### src/rtl/spi_resp_pkg.sv
// Shared definitions for the SPI responder: command opcodes, the
// transaction state enum and the opcode-decode helper.
package spi_resp_pkg;

  localparam logic [7:0] OP_WRITE     = 8'h0A;
  localparam logic [7:0] OP_REG_READ  = 8'h0B;
  localparam logic [7:0] OP_FIFO_READ = 8'h0D;

  typedef enum logic [2:0] {
    IDLE,
    INSTR,
    ADDR,
    DATA,
    IGNORE
  } state_e;

  // FIFO_READ is only a legal command when the sample FIFO is built in.
  function automatic logic is_valid_op(input logic [7:0] op, input logic fifo_en);
    return (op == OP_REG_READ) || (op == OP_WRITE) || (fifo_en && (op == OP_FIFO_READ));
  endfunction

endpackage

### src/rtl/spi_resp_fifo.sv
// Synchronous byte FIFO for the SPI responder sample path.
// Ports:
//   clk_i, rst_i      clock, async active-high reset (FIFO empties)
//   push_i, din_i     write strobe and byte
//   pop_i             remove head entry
//   dout_o            head entry (combinational read)
//   full_o, empty_o   occupancy flags
// A push while full is dropped unless a pop happens in the same cycle.
module spi_resp_fifo #(
  parameter int DEPTH = 16
) (
  input  logic       clk_i,
  input  logic       rst_i,
  input  logic       push_i,
  input  logic [7:0] din_i,
  input  logic       pop_i,
  output logic [7:0] dout_o,
  output logic       full_o,
  output logic       empty_o
);
  localparam int AW = $clog2(DEPTH);

  logic [7:0]  mem_q [DEPTH];
  logic [AW:0] wr_q, rd_q;
  logic        push_ok, pop_ok;

  // Extra pointer MSB distinguishes full from empty when the indices match.
  assign empty_o = (wr_q == rd_q);
  assign full_o  = (wr_q[AW] != rd_q[AW]) && (wr_q[AW-1:0] == rd_q[AW-1:0]);
  assign push_ok = push_i && (!full_o || pop_i);
  assign pop_ok  = pop_i && !empty_o;
  assign dout_o  = mem_q[rd_q[AW-1:0]];

  always_ff @(posedge clk_i or posedge rst_i) begin
    if (rst_i) begin
      wr_q <= '0;
      rd_q <= '0;
    end else begin
      if (push_ok) wr_q <= wr_q + 1'b1;
      if (pop_ok)  rd_q <= rd_q + 1'b1;
    end
  end

  always_ff @(posedge clk_i) begin
    if (push_ok) mem_q[wr_q[AW-1:0]] <= din_i;
  end

endmodule

### src/rtl/spi_responder.sv
// SPI mode-0 responder: instruction byte, address byte, then data bytes.
// Serves register reads (addr 0 reads DEVID), accepts register writes
// (addr 0 read-only) and drains an optional sample FIFO.
// Build option: define SPI_RESP_FIFO_EN to include the sample FIFO and the
// FIFO_READ (0x0D) command; without it 0x0D is ignored and FIFO_FULL is 0.
// Ports:
//   CLK, RST                 system clock, async active-high reset
//   SCLK, CS, MOSI           SPI pins (async, synchronised internally)
//   MISO, MISO_OE            SPI read data and output enable
//   LCL_WE/ADDR/WDATA        local register-file write port
//   FIFO_PUSH/DIN/FULL       sample FIFO fill side
//   WR_STB/ADDR/DATA         one-CLK report of each SPI-written byte
//   BUSY                     transaction in progress
module spi_responder
  import spi_resp_pkg::*;
#(
  parameter int         ADDR_W     = 6,
  parameter int         FIFO_DEPTH = 16,
  parameter logic [7:0] DEVID      = 8'hAD
) (
  input  logic              CLK,
  input  logic              RST,
  input  logic              SCLK,
  input  logic              CS,
  input  logic              MOSI,
  output logic              MISO,
  output logic              MISO_OE,
  input  logic              LCL_WE,
  input  logic [ADDR_W-1:0] LCL_ADDR,
  input  logic [7:0]        LCL_WDATA,
  input  logic              FIFO_PUSH,
  input  logic [7:0]        FIFO_DIN,
  output logic              FIFO_FULL,
  output logic              WR_STB,
  output logic [ADDR_W-1:0] WR_ADDR,
  output logic [7:0]        WR_DATA,
  output logic              BUSY
);

`ifdef SPI_RESP_FIFO_EN
  localparam logic FIFO_EN = 1'b1;
`else
  localparam logic FIFO_EN = 1'b0;
`endif

  // Synchronisers: [0],[1] are the 2-FF chain, [2] is the edge-detect history.
  logic [2:0] sclk_q, cs_q, mosi_q;
  always_ff @(posedge CLK or posedge RST) begin
    if (RST) begin
      sclk_q <= '0;
      cs_q   <= '1;
      mosi_q <= '0;
    end else begin
      sclk_q <= {sclk_q[1:0], SCLK};
      cs_q   <= {cs_q[1:0], CS};
      mosi_q <= {mosi_q[1:0], MOSI};
    end
  end

  logic sclk_rise, sclk_fall, cs_fall, cs_rise, mosi_s;
  assign sclk_rise = sclk_q[1] && !sclk_q[2];
  assign sclk_fall = !sclk_q[1] && sclk_q[2];
  assign cs_fall   = !cs_q[1] && cs_q[2];
  assign cs_rise   = cs_q[1] && !cs_q[2];
  assign mosi_s    = mosi_q[1];

  state_e            state_q, state_d;
  logic [2:0]        bit_cnt_q;
  logic [7:0]        sh_q, op_q, tx_q;
  logic [ADDR_W-1:0] addr_q;
  logic              miso_q;
  logic              wr_stb_q;
  logic [ADDR_W-1:0] wr_addr_q;
  logic [7:0]        wr_data_q;
  logic [7:0]        regs_q [2**ADDR_W];

  logic [7:0] rx_byte, tx_src, fifo_dout;
  logic       rx_active, byte_done, spi_we, tx_load, tx_shift, fifo_empty;

  assign rx_byte   = {sh_q[6:0], mosi_s};
  assign rx_active = (state_q == INSTR) || (state_q == ADDR) || (state_q == DATA);
  assign byte_done = sclk_rise && rx_active && (bit_cnt_q == 3'd7);
  assign spi_we    = byte_done && (state_q == DATA) && (op_q == OP_WRITE) && (addr_q != '0);

  // A new read byte is loaded on the first fall of each byte slot; the
  // remaining seven falls of the slot shift it out.
  assign tx_load  = sclk_fall && (state_q == DATA) && (op_q != OP_WRITE) && (bit_cnt_q == 3'd0);
  assign tx_shift = sclk_fall && (state_q == DATA) && (op_q != OP_WRITE) && (bit_cnt_q != 3'd0);

  always_comb begin
    tx_src = (addr_q == '0) ? DEVID : regs_q[addr_q];
    if (op_q == OP_FIFO_READ) tx_src = fifo_empty ? 8'h00 : fifo_dout;
  end

`ifdef SPI_RESP_FIFO_EN
  logic fifo_pop;
  assign fifo_pop = tx_load && (op_q == OP_FIFO_READ) && !fifo_empty;

  spi_resp_fifo #(.DEPTH(FIFO_DEPTH)) u_fifo (
    .clk_i  (CLK),
    .rst_i  (RST),
    .push_i (FIFO_PUSH),
    .din_i  (FIFO_DIN),
    .pop_i  (fifo_pop),
    .dout_o (fifo_dout),
    .full_o (FIFO_FULL),
    .empty_o(fifo_empty)
  );
`else
  localparam int unused_fifo_depth = FIFO_DEPTH;
  logic unused_fifo_in;
  assign unused_fifo_in = ^{FIFO_PUSH, FIFO_DIN};
  assign fifo_dout      = 8'h00;
  assign fifo_empty     = 1'b1;
  assign FIFO_FULL      = 1'b0;
`endif

  // FSM: state register
  always_ff @(posedge CLK or posedge RST) begin
    if (RST) state_q <= IDLE;
    else     state_q <= state_d;
  end

  // FSM: next state
  always_comb begin
    state_d = state_q;
    case (state_q)
      IDLE:    if (cs_fall) state_d = INSTR;
      INSTR:   if (byte_done) state_d = is_valid_op(rx_byte, FIFO_EN) ? ADDR : IGNORE;
      ADDR:    if (byte_done) state_d = DATA;
      default: state_d = state_q;
    endcase
    if (cs_rise) state_d = IDLE;
  end

  // FSM: outputs
  always_comb begin
    BUSY    = (state_q != IDLE);
    MISO    = (state_q == DATA) ? miso_q : 1'b0;
    MISO_OE = !cs_q[1];
    WR_STB  = wr_stb_q;
    WR_ADDR = wr_addr_q;
    WR_DATA = wr_data_q;
  end

  // Receive shifter, address/opcode capture, transmit shifter, write report.
  always_ff @(posedge CLK or posedge RST) begin
    if (RST) begin
      bit_cnt_q <= '0;
      sh_q      <= '0;
      op_q      <= '0;
      addr_q    <= '0;
      tx_q      <= '0;
      miso_q    <= 1'b0;
      wr_stb_q  <= 1'b0;
      wr_addr_q <= '0;
      wr_data_q <= '0;
    end else begin
      wr_stb_q <= spi_we;
      if (spi_we) begin
        wr_addr_q <= addr_q;
        wr_data_q <= rx_byte;
      end

      if (cs_fall) bit_cnt_q <= '0;
      else if (sclk_rise && rx_active) begin
        sh_q      <= rx_byte;
        bit_cnt_q <= bit_cnt_q + 3'd1;
      end

      if (byte_done) begin
        case (state_q)
          INSTR:   op_q   <= rx_byte;
          ADDR:    addr_q <= rx_byte[ADDR_W-1:0];
          DATA:    addr_q <= addr_q + 1'b1;
          default: ;
        endcase
      end

      if (state_q != DATA) begin
        tx_q   <= '0;
        miso_q <= 1'b0;
      end else if (tx_load) begin
        tx_q   <= tx_src;
        miso_q <= tx_src[7];
      end else if (tx_shift) begin
        tx_q   <= {tx_q[6:0], 1'b0};
        miso_q <= tx_q[6];
      end
    end
  end

  // Register file; the SPI write is ordered last so it wins an address collision.
  always_ff @(posedge CLK or posedge RST) begin
    if (RST) begin
      for (int i = 0; i < 2**ADDR_W; i++) regs_q[i] <= '0;
    end else begin
      if (LCL_WE) regs_q[LCL_ADDR] <= LCL_WDATA;
      if (spi_we) regs_q[addr_q]   <= rx_byte;
    end
  end

endmodule
### config.mk
export PLATFORM = ihp-sg13g2
export DESIGN_NAME = spi_responder
export DESIGN_NICKNAME = d
export VERILOG_FILES = /design/src/rtl/spi_resp_pkg.sv /design/src/rtl/spi_resp_fifo.sv /design/src/rtl/spi_responder.sv
export SDC_FILE = /design/constraint.sdc
export NUM_CORES = 2
export LEC_CHECK = 0
export BUFFER_PORTS_ARGS = -buffer_cell sg13g2_buf_2
export CELL_PAD_IN_SITES_DETAIL_PLACEMENT = 1
export CELL_PAD_IN_SITES_GLOBAL_PLACEMENT = 1
export CORE_ASPECT_RATIO = 0.5
export CORE_MARGIN = 17
export CORE_UTILIZATION = 45
export CTS_CLUSTER_DIAMETER = 200
export DETAILED_ROUTE_END_ITERATION = 8
export HOLD_SLACK_MARGIN = 0.08
export PLACE_DENSITY = 0.8
export SLEW_MARGIN = 10
export SYNTH_ARGS = -nofsm -noshare
export SYNTH_HDL_FRONTEND = slang
export SYNTH_SLANG_ARGS = --single-unit
### constraint.sdc
create_clock -name CLK -period 10.1 [get_ports CLK]
set_clock_uncertainty 0.1 [all_clocks]
set_input_delay 0.505 -clock CLK [delete_from_list [all_inputs] [get_ports CLK]]
set_output_delay 0.505 -clock CLK [all_outputs]
set_load 0.05 [all_outputs]
=== Yosys cells after proc, flatten, opt, wreduce, memory -nomap -nowiden ===
Cells that the tools add are included.

* Input bits: 29
* Flip-flop bits (word level): 570
* Output and inout port bits: 19

* Reductions and logical operators: 36
* Mux-type cells: 29
* $lt $le $gt $ge: 4
* Bitwise gates (word level): 3
* Eq/ne operators: 13
* Add/subtract/negate cells: 2

{| class="wikitable"
|+ Operators with widths
! cell !! number
|-
| 512-bit bitwise mux || 2
|-
| 512-bit 2-to-1 mux || 2
|-
| 8-bit demux with 6-bit select || 2
|-
| 8-bit binary-select mux with 6-bit select || 1
|-
| 8-bit 2-to-1 mux || 6
|-
| 8-bit by 4-bit equality test with 1-bit output (second input constant) || 4
|-
| 3-bit 2-to-1 mux || 7
|-
| 7-bit 2-to-1 mux || 3
|-
| 1-bit logical AND || 15
|-
| 7-bit greater-or-equal comparator (second input constant) || 2
|-
| 7-bit by 1-bit < comparator with 1-bit output (second input constant) || 2
|-
| 6-bit inverter with 7-bit output || 2
|-
| 6-bit case mux with 2 select lines || 1
|-
| 3-bit inequality test (second input constant) || 3
|-
| 3-bit case mux with 3 select lines || 1
|-
| 3-bit nonzero test || 3
|-
| 8-bit by 4-bit inequality test with 1-bit output (second input constant) || 1
|-
| 6-bit by 1-bit adder with 6-bit output (second input constant) || 1
|-
| 3-bit by 2-bit equality test with 1-bit output (second input constant) || 2
|-
| 3-bit logical NOT || 2
|-
| 6-bit logical NOT || 1
|-
| 2-bit AND reduction || 3
|-
| 6-bit nonzero test || 1
|-
| 1-bit logical NOT || 4
|-
| 10 further kinds || 16
|}

=== Logic depth before layout (Yosys ltp) ===
* Depth in word-level cells: 9
* Mapped depth: 13
* Mapped depth without buffers: 7

=== Least setup slack after synthesis ===
Ideal clock, no wire load.

* Path type: input-to-reg
* Start point: input port LCL_ADDR[2]
* End point: register regs_q[272] (netlist name)
* Arrival time: 1.542 ns
* Path slack: 8.335 ns
* Path buffers: 4
* Stages: 9
* Setup time: 0.122 ns
* Required time: 9.878 ns
* Cells stage by stage: buf_1 > nor2b_1 > buf_1 > nand3_1 > buf_1 > nor2_1 > buf_1 > mux2_1 > mux2_1

* Longest elaborated chain between the ends: 9
* Elaborated cells on any way between the ends: 10
* Classes of those cells: 2 x order compare; 6 x mux; 1 x bitwise; 1 x reduce/logical

{| class="wikitable"
|+ RTL lines
! item !! line !! text
|-
| from (decl) || spi_responder.sv:29 || <nowiki>input logic [ADDR_W-1:0] LCL_ADDR,</nowiki>
|-
| 6-bit inverter with 7-bit output (implied by the code) (*) || spi_responder.sv:198 || <nowiki>if (LCL_WE) regs_q[LCL_ADDR] <= LCL_WDATA;</nowiki>
|-
| 7-bit greater-or-equal comparator (implied by the code) / 7-bit by 1-bit < comparator with 1-bit output (equally long branches) || spi_responder.sv:198 ||
|-
| 1-bit logical AND (implied by the code) || spi_responder.sv:198 ||
|-
| 8-bit 2-to-1 mux (implied by the code) || spi_responder.sv:198 ||
|-
| 8-bit demux with 6-bit select (*) || spi_responder.sv:198 ||
|-
| 512-bit bitwise mux (*) || spi_responder.sv:198 ||
|-
| 512-bit 2-to-1 mux (*) || spi_responder.sv:198 ||
|-
| 512-bit bitwise mux || spi_responder.sv:199 || <nowiki>if (spi_we) regs_q[addr_q] <= rx_byte;</nowiki>
|-
| 512-bit 2-to-1 mux (*) || spi_responder.sv:199 ||
|-
| to (signal, indexed assignment) || spi_responder.sv:199 ||
|-
| to (decl) || spi_responder.sv:75 || <nowiki>logic [7:0] regs_q [2**ADDR_W];</nowiki>
|}

Every way passes the cells marked *; elsewhere a longest branch is shown, timed or not.
A chain may end at the register's enable or synchronous reset.

=== Worst setup path in the final report ===
* Start point: register addr_q[1]
* End point: register tx_q[2]

* Longest elaborated chain between the ends: 8
* Elaborated cells on any way between the ends: 9
* Classes of those cells: 7 x mux; 1 x bitwise; 1 x reduce/logical

{| class="wikitable"
|+ RTL lines
! item !! line !! text
|-
| from (decl) || spi_responder.sv:70 || <nowiki>logic [ADDR_W-1:0] addr_q;</nowiki>
|-
| from (signal assigned) || spi_responder.sv:174 || <nowiki>ADDR: addr_q <= rx_byte[ADDR_W-1:0];</nowiki>
|-
| from (signal assigned) || spi_responder.sv:175 || <nowiki>DATA: addr_q <= addr_q + 1'b1;</nowiki>
|-
| 6-bit inverter with 7-bit output (implied by the code) || spi_responder.sv:91 || <nowiki>tx_src = (addr_q == '0) ? DEVID : regs_q[addr_q];</nowiki>
|-
| 8-bit binary-select mux with 6-bit select || spi_responder.sv:91 ||
|-
| 8-bit 2-to-1 mux (implied by the code) (2 in a row) || spi_responder.sv:91 ||
|-
| 8-bit 2-to-1 mux (*) || spi_responder.sv:91 ||
|-
| 8-bit 2-to-1 mux (*) || spi_responder.sv:92 || <nowiki>if (op_q == OP_FIFO_READ) tx_src = fifo_empty ? 8'h00 : fifo_dout;</nowiki>
|-
| 7-bit 2-to-1 mux (*) || spi_responder.sv:183 || <nowiki>end else if (tx_load) begin</nowiki>
|-
| 7-bit 2-to-1 mux (*) || spi_responder.sv:180 || <nowiki>if (state_q != DATA) begin</nowiki>
|-
| to (signal assigned) || spi_responder.sv:184 || <nowiki>tx_q <= tx_src;</nowiki>
|-
| to (signal assigned) || spi_responder.sv:187 || <nowiki>tx_q <= {tx_q[6:0], 1'b0};</nowiki>
|-
| to (decl) || spi_responder.sv:69 || <nowiki>logic [7:0] sh_q, op_q, tx_q;</nowiki>
|}

Every way passes the cells marked *; elsewhere a longest branch is shown, timed or not. The select of a mux whose other input is x is not followed.

==> metrics.txt <==
status complete, but fails checks; violated checks max-fanout violations; final core occ 0.485; most common cell after layout, fill and taps aside mux2_1; power per cell area 101 nW/um^2; crit-path max cell delay 0.41 ns; post-synth top area share 0.460; Die H 293 microns; Final Non-Filler Cells 2,929; Core Region 131,000 sq um; final hold violations 0; crit path DAT 3.44 ns; clock share of power 0.335; buffers and inverters on the worst path 5; worst hold margin 0.0914 ns; Switch Pwr 0.00124 W; Synth area leader dfrbpq_1; Final Cycle Share 0.331; most frequent cells in the layout mux2_1, dfrbpq_1, buf_1; clock-pin slew on the worst setup and hold paths 0.03 ns; Diodes inserted 0; share of cells above drive strength 1 0.0703; final WL 147 mm; Syn Nets 2,840; post-CTS sizing 0; Layout area overhead 5.31%; Least-Margin Pin Slew 1.18 ns; Post-CTS Hold Buffers 2; Metal2 wire length 72.3 mm; Most common cell on crit path buf_1; global-route wire length before repair 214 mm; largest net degree at the start of global routing 17; CTS tree done; Gate power share 0.115; Critical Path RT 10.20 ns; vias per inst 7.77; fmax 299 MHz; Worst VDD drop 3.27 mV; #FFs+latches synth 565; critical path fanouts, max 8; Tapcell Cnt 0; ys flop type dfrbpq_1; Clock Sinks 565; Top delay family on crit path buffers and inverters; Final Max Tran Viols 0; Lkg Pwr 4420 nW; sequential fraction of the synthesis area 0.460; Avg Cell Area, Syn 21.4 sq um; Pint 0.00514 W; drt first pass iters 5; CTS max path bufs 3; initial core utilization 0.460; max-fanout violation count 1; Worst slew margin 0.527; post-route ant nets 0; Final nets 2,950; Setup CP Type flip-flop to flip-flop; H-tree depth 4; # Post-CTS Setup Buffers 0; HPWL after detailed placement 107 mm; Crit-path slowest cell nor4_1; post-synthesis cell area 60,200 sq um; DR DRC count 0; Cells after Synth 2,811; CP Capture Type flip-flop; Reg power frac 0.550; vias in the first global route 24.8k; switching part of the total 0.194; Startpoint Class flip-flop; Via Count 22.8k; worst skew pair latency 0.34 ns; IO Pins 48; Tightest Hold Check Type flip-flop to flip-flop; setup tns final 0 ns; WL per Instance 50.3 microns; DR WL Metal4 3.93 mm; Tot GR Track Use 0.116; Area contributors post-synth dfrbpq_1, mux2_1, mux4_1, buf_1, buf_8; Yosys cell types 35; die area 161,000 sq um; total CTS buffers 88; min Tclk post-route 3.34 ns; I/O Buffers 37; total of max-cap violations 0; GR Overflow Total 0; total power 0.00638 W; RD Place Congestion 0.516; CP Cell Sequence buf_1, buf_1, buf_1, buf_1, buf_1, mux4_1, a22oi_1, nand4_1, nor4_1, o21ai_1; placed cell count 2,829; Root Driver buf_16; Core Rows 67; Metal3 wire length 70.3 mm; RSZ-0062 raised after global routing no; final setup fails 0; initial drt markers 1,516; die boundary width 551 microns; initial antenna violation count 0; YS warnings 1
[cells by family after synthesis]
logic type | count (synthesis) | synth area share
flip-flops | 565 | 0.460
multiplexers | 1083 | 0.351
other | 1 | 0.000121
buffers and inverters | 400 | 0.0719
AND/OR/NAND/NOR | 434 | 0.0639
XOR/XNOR | 3 | 0.000724
AO/OA/AOI/OAI | 325 | 0.0524
[synth_stat cells (all sizes together), types with 2 or more instances]
cell type,n
nand3,25
o21ai,149
a21o,16
xor2,2
nand2,83
nand2b,42
and4,2
or3,2
dfrbpq,565
mux4,74
and2,9
nand4,8
nor2b,59
or2,5
a21oi,111
nor2,170
a22oi,33
buf,380
inv,20
nor3,15
a221oi,16
mux2,1009
nor4,12
[cell type report]
type | count | area, sq um
fillers | 7803 | 67400
multi-input cells | 1845 | 28200
flip-flops and latches | 565 | 27700
clock buffers | 98 | 4420
repair buffers | 400 | 2990
inverters | 20 | 111
tie cells | 1 | 7.26
[power by group through the flow]
stage               combinational, W  clock [W]  sequential, W
detailed placement          0.000709          0        0.00353
CTS                         0.000723    0.00212        0.00351
finish                      0.000735    0.00214        0.00351
floorplan                   0.000512          0        0.00353
global placement            0.000686          0        0.00352
global route                0.000788    0.00221        0.00352
[flip-flops by register name, summed over array words and instances (netlist names)]
name,count
WR_ADDR,6
WR_DATA,8
WR_STB,1
addr_q,6
bit_cnt_q,3
cs_q,3
miso_q,1
mosi_q,2
op_q,8
regs_q,507
sclk_q,3
sh_q,7
state_q,3
tx_q,7
[worst reg2reg max path: stages, from the launching register on]
cell and delay [ns]:
dfrbpq_1 0.28, buf_1 0.22, buf_1 0.37, buf_1 0.25, buf_1 0.27, buf_1 0.34
mux4_1 0.32, a22oi_1 0.24, nand4_1 0.26, nor4_1 0.41, o21ai_1 0.13
[through the flow]
step	cell area, sq um	setup slack (ns)
floorplan	60200	4.52
CTS	63400	6.80
global route	63400	6.66
global placement	58900	6.98
detailed placement	58900	6.85
finish	63400	6.76
[path summary, 6_finish.rpt]
| kind | from | endpoint | slack [ns] | depth (start not counted) |
|---|---|---|---|---|
| worst min register to register | mosi_q[0]$_DFF_PP0_ | mosi_q[1]$_DFF_PP0_ | 0.09 | 0 |
| worst max register to register | addr_q[1]$_DFFE_PP0P_ | tx_q[2]$_DFFE_PP0P_ | 6.76 | 10 |
| max in group asynchronous | RST | cs_q[1]$_DFF_PP1_ | 7.59 | 9 |
| worst max-delay path | addr_q[1]$_DFFE_PP0P_ | tx_q[2]$_DFFE_PP0P_ | 6.76 | 10 |
| min in group asynchronous | RST | mosi_q[0]$_DFF_PP0_ | 0.40 | 2 |
| worst min-delay path | mosi_q[0]$_DFF_PP0_ | mosi_q[1]$_DFF_PP0_ | 0.09 | 0 |
[routing by layer]
layer,vias to the layer above,part of all wire,global-route usage
Metal1,10711,-,-
Metal2,11509,0.49,0.267
Metal3,511,0.48,0.200
Metal4,36,0.027,0.00238
Metal5,-,0.0061,0.00213
No activity file was read; power rests on OpenSTA's default activity.
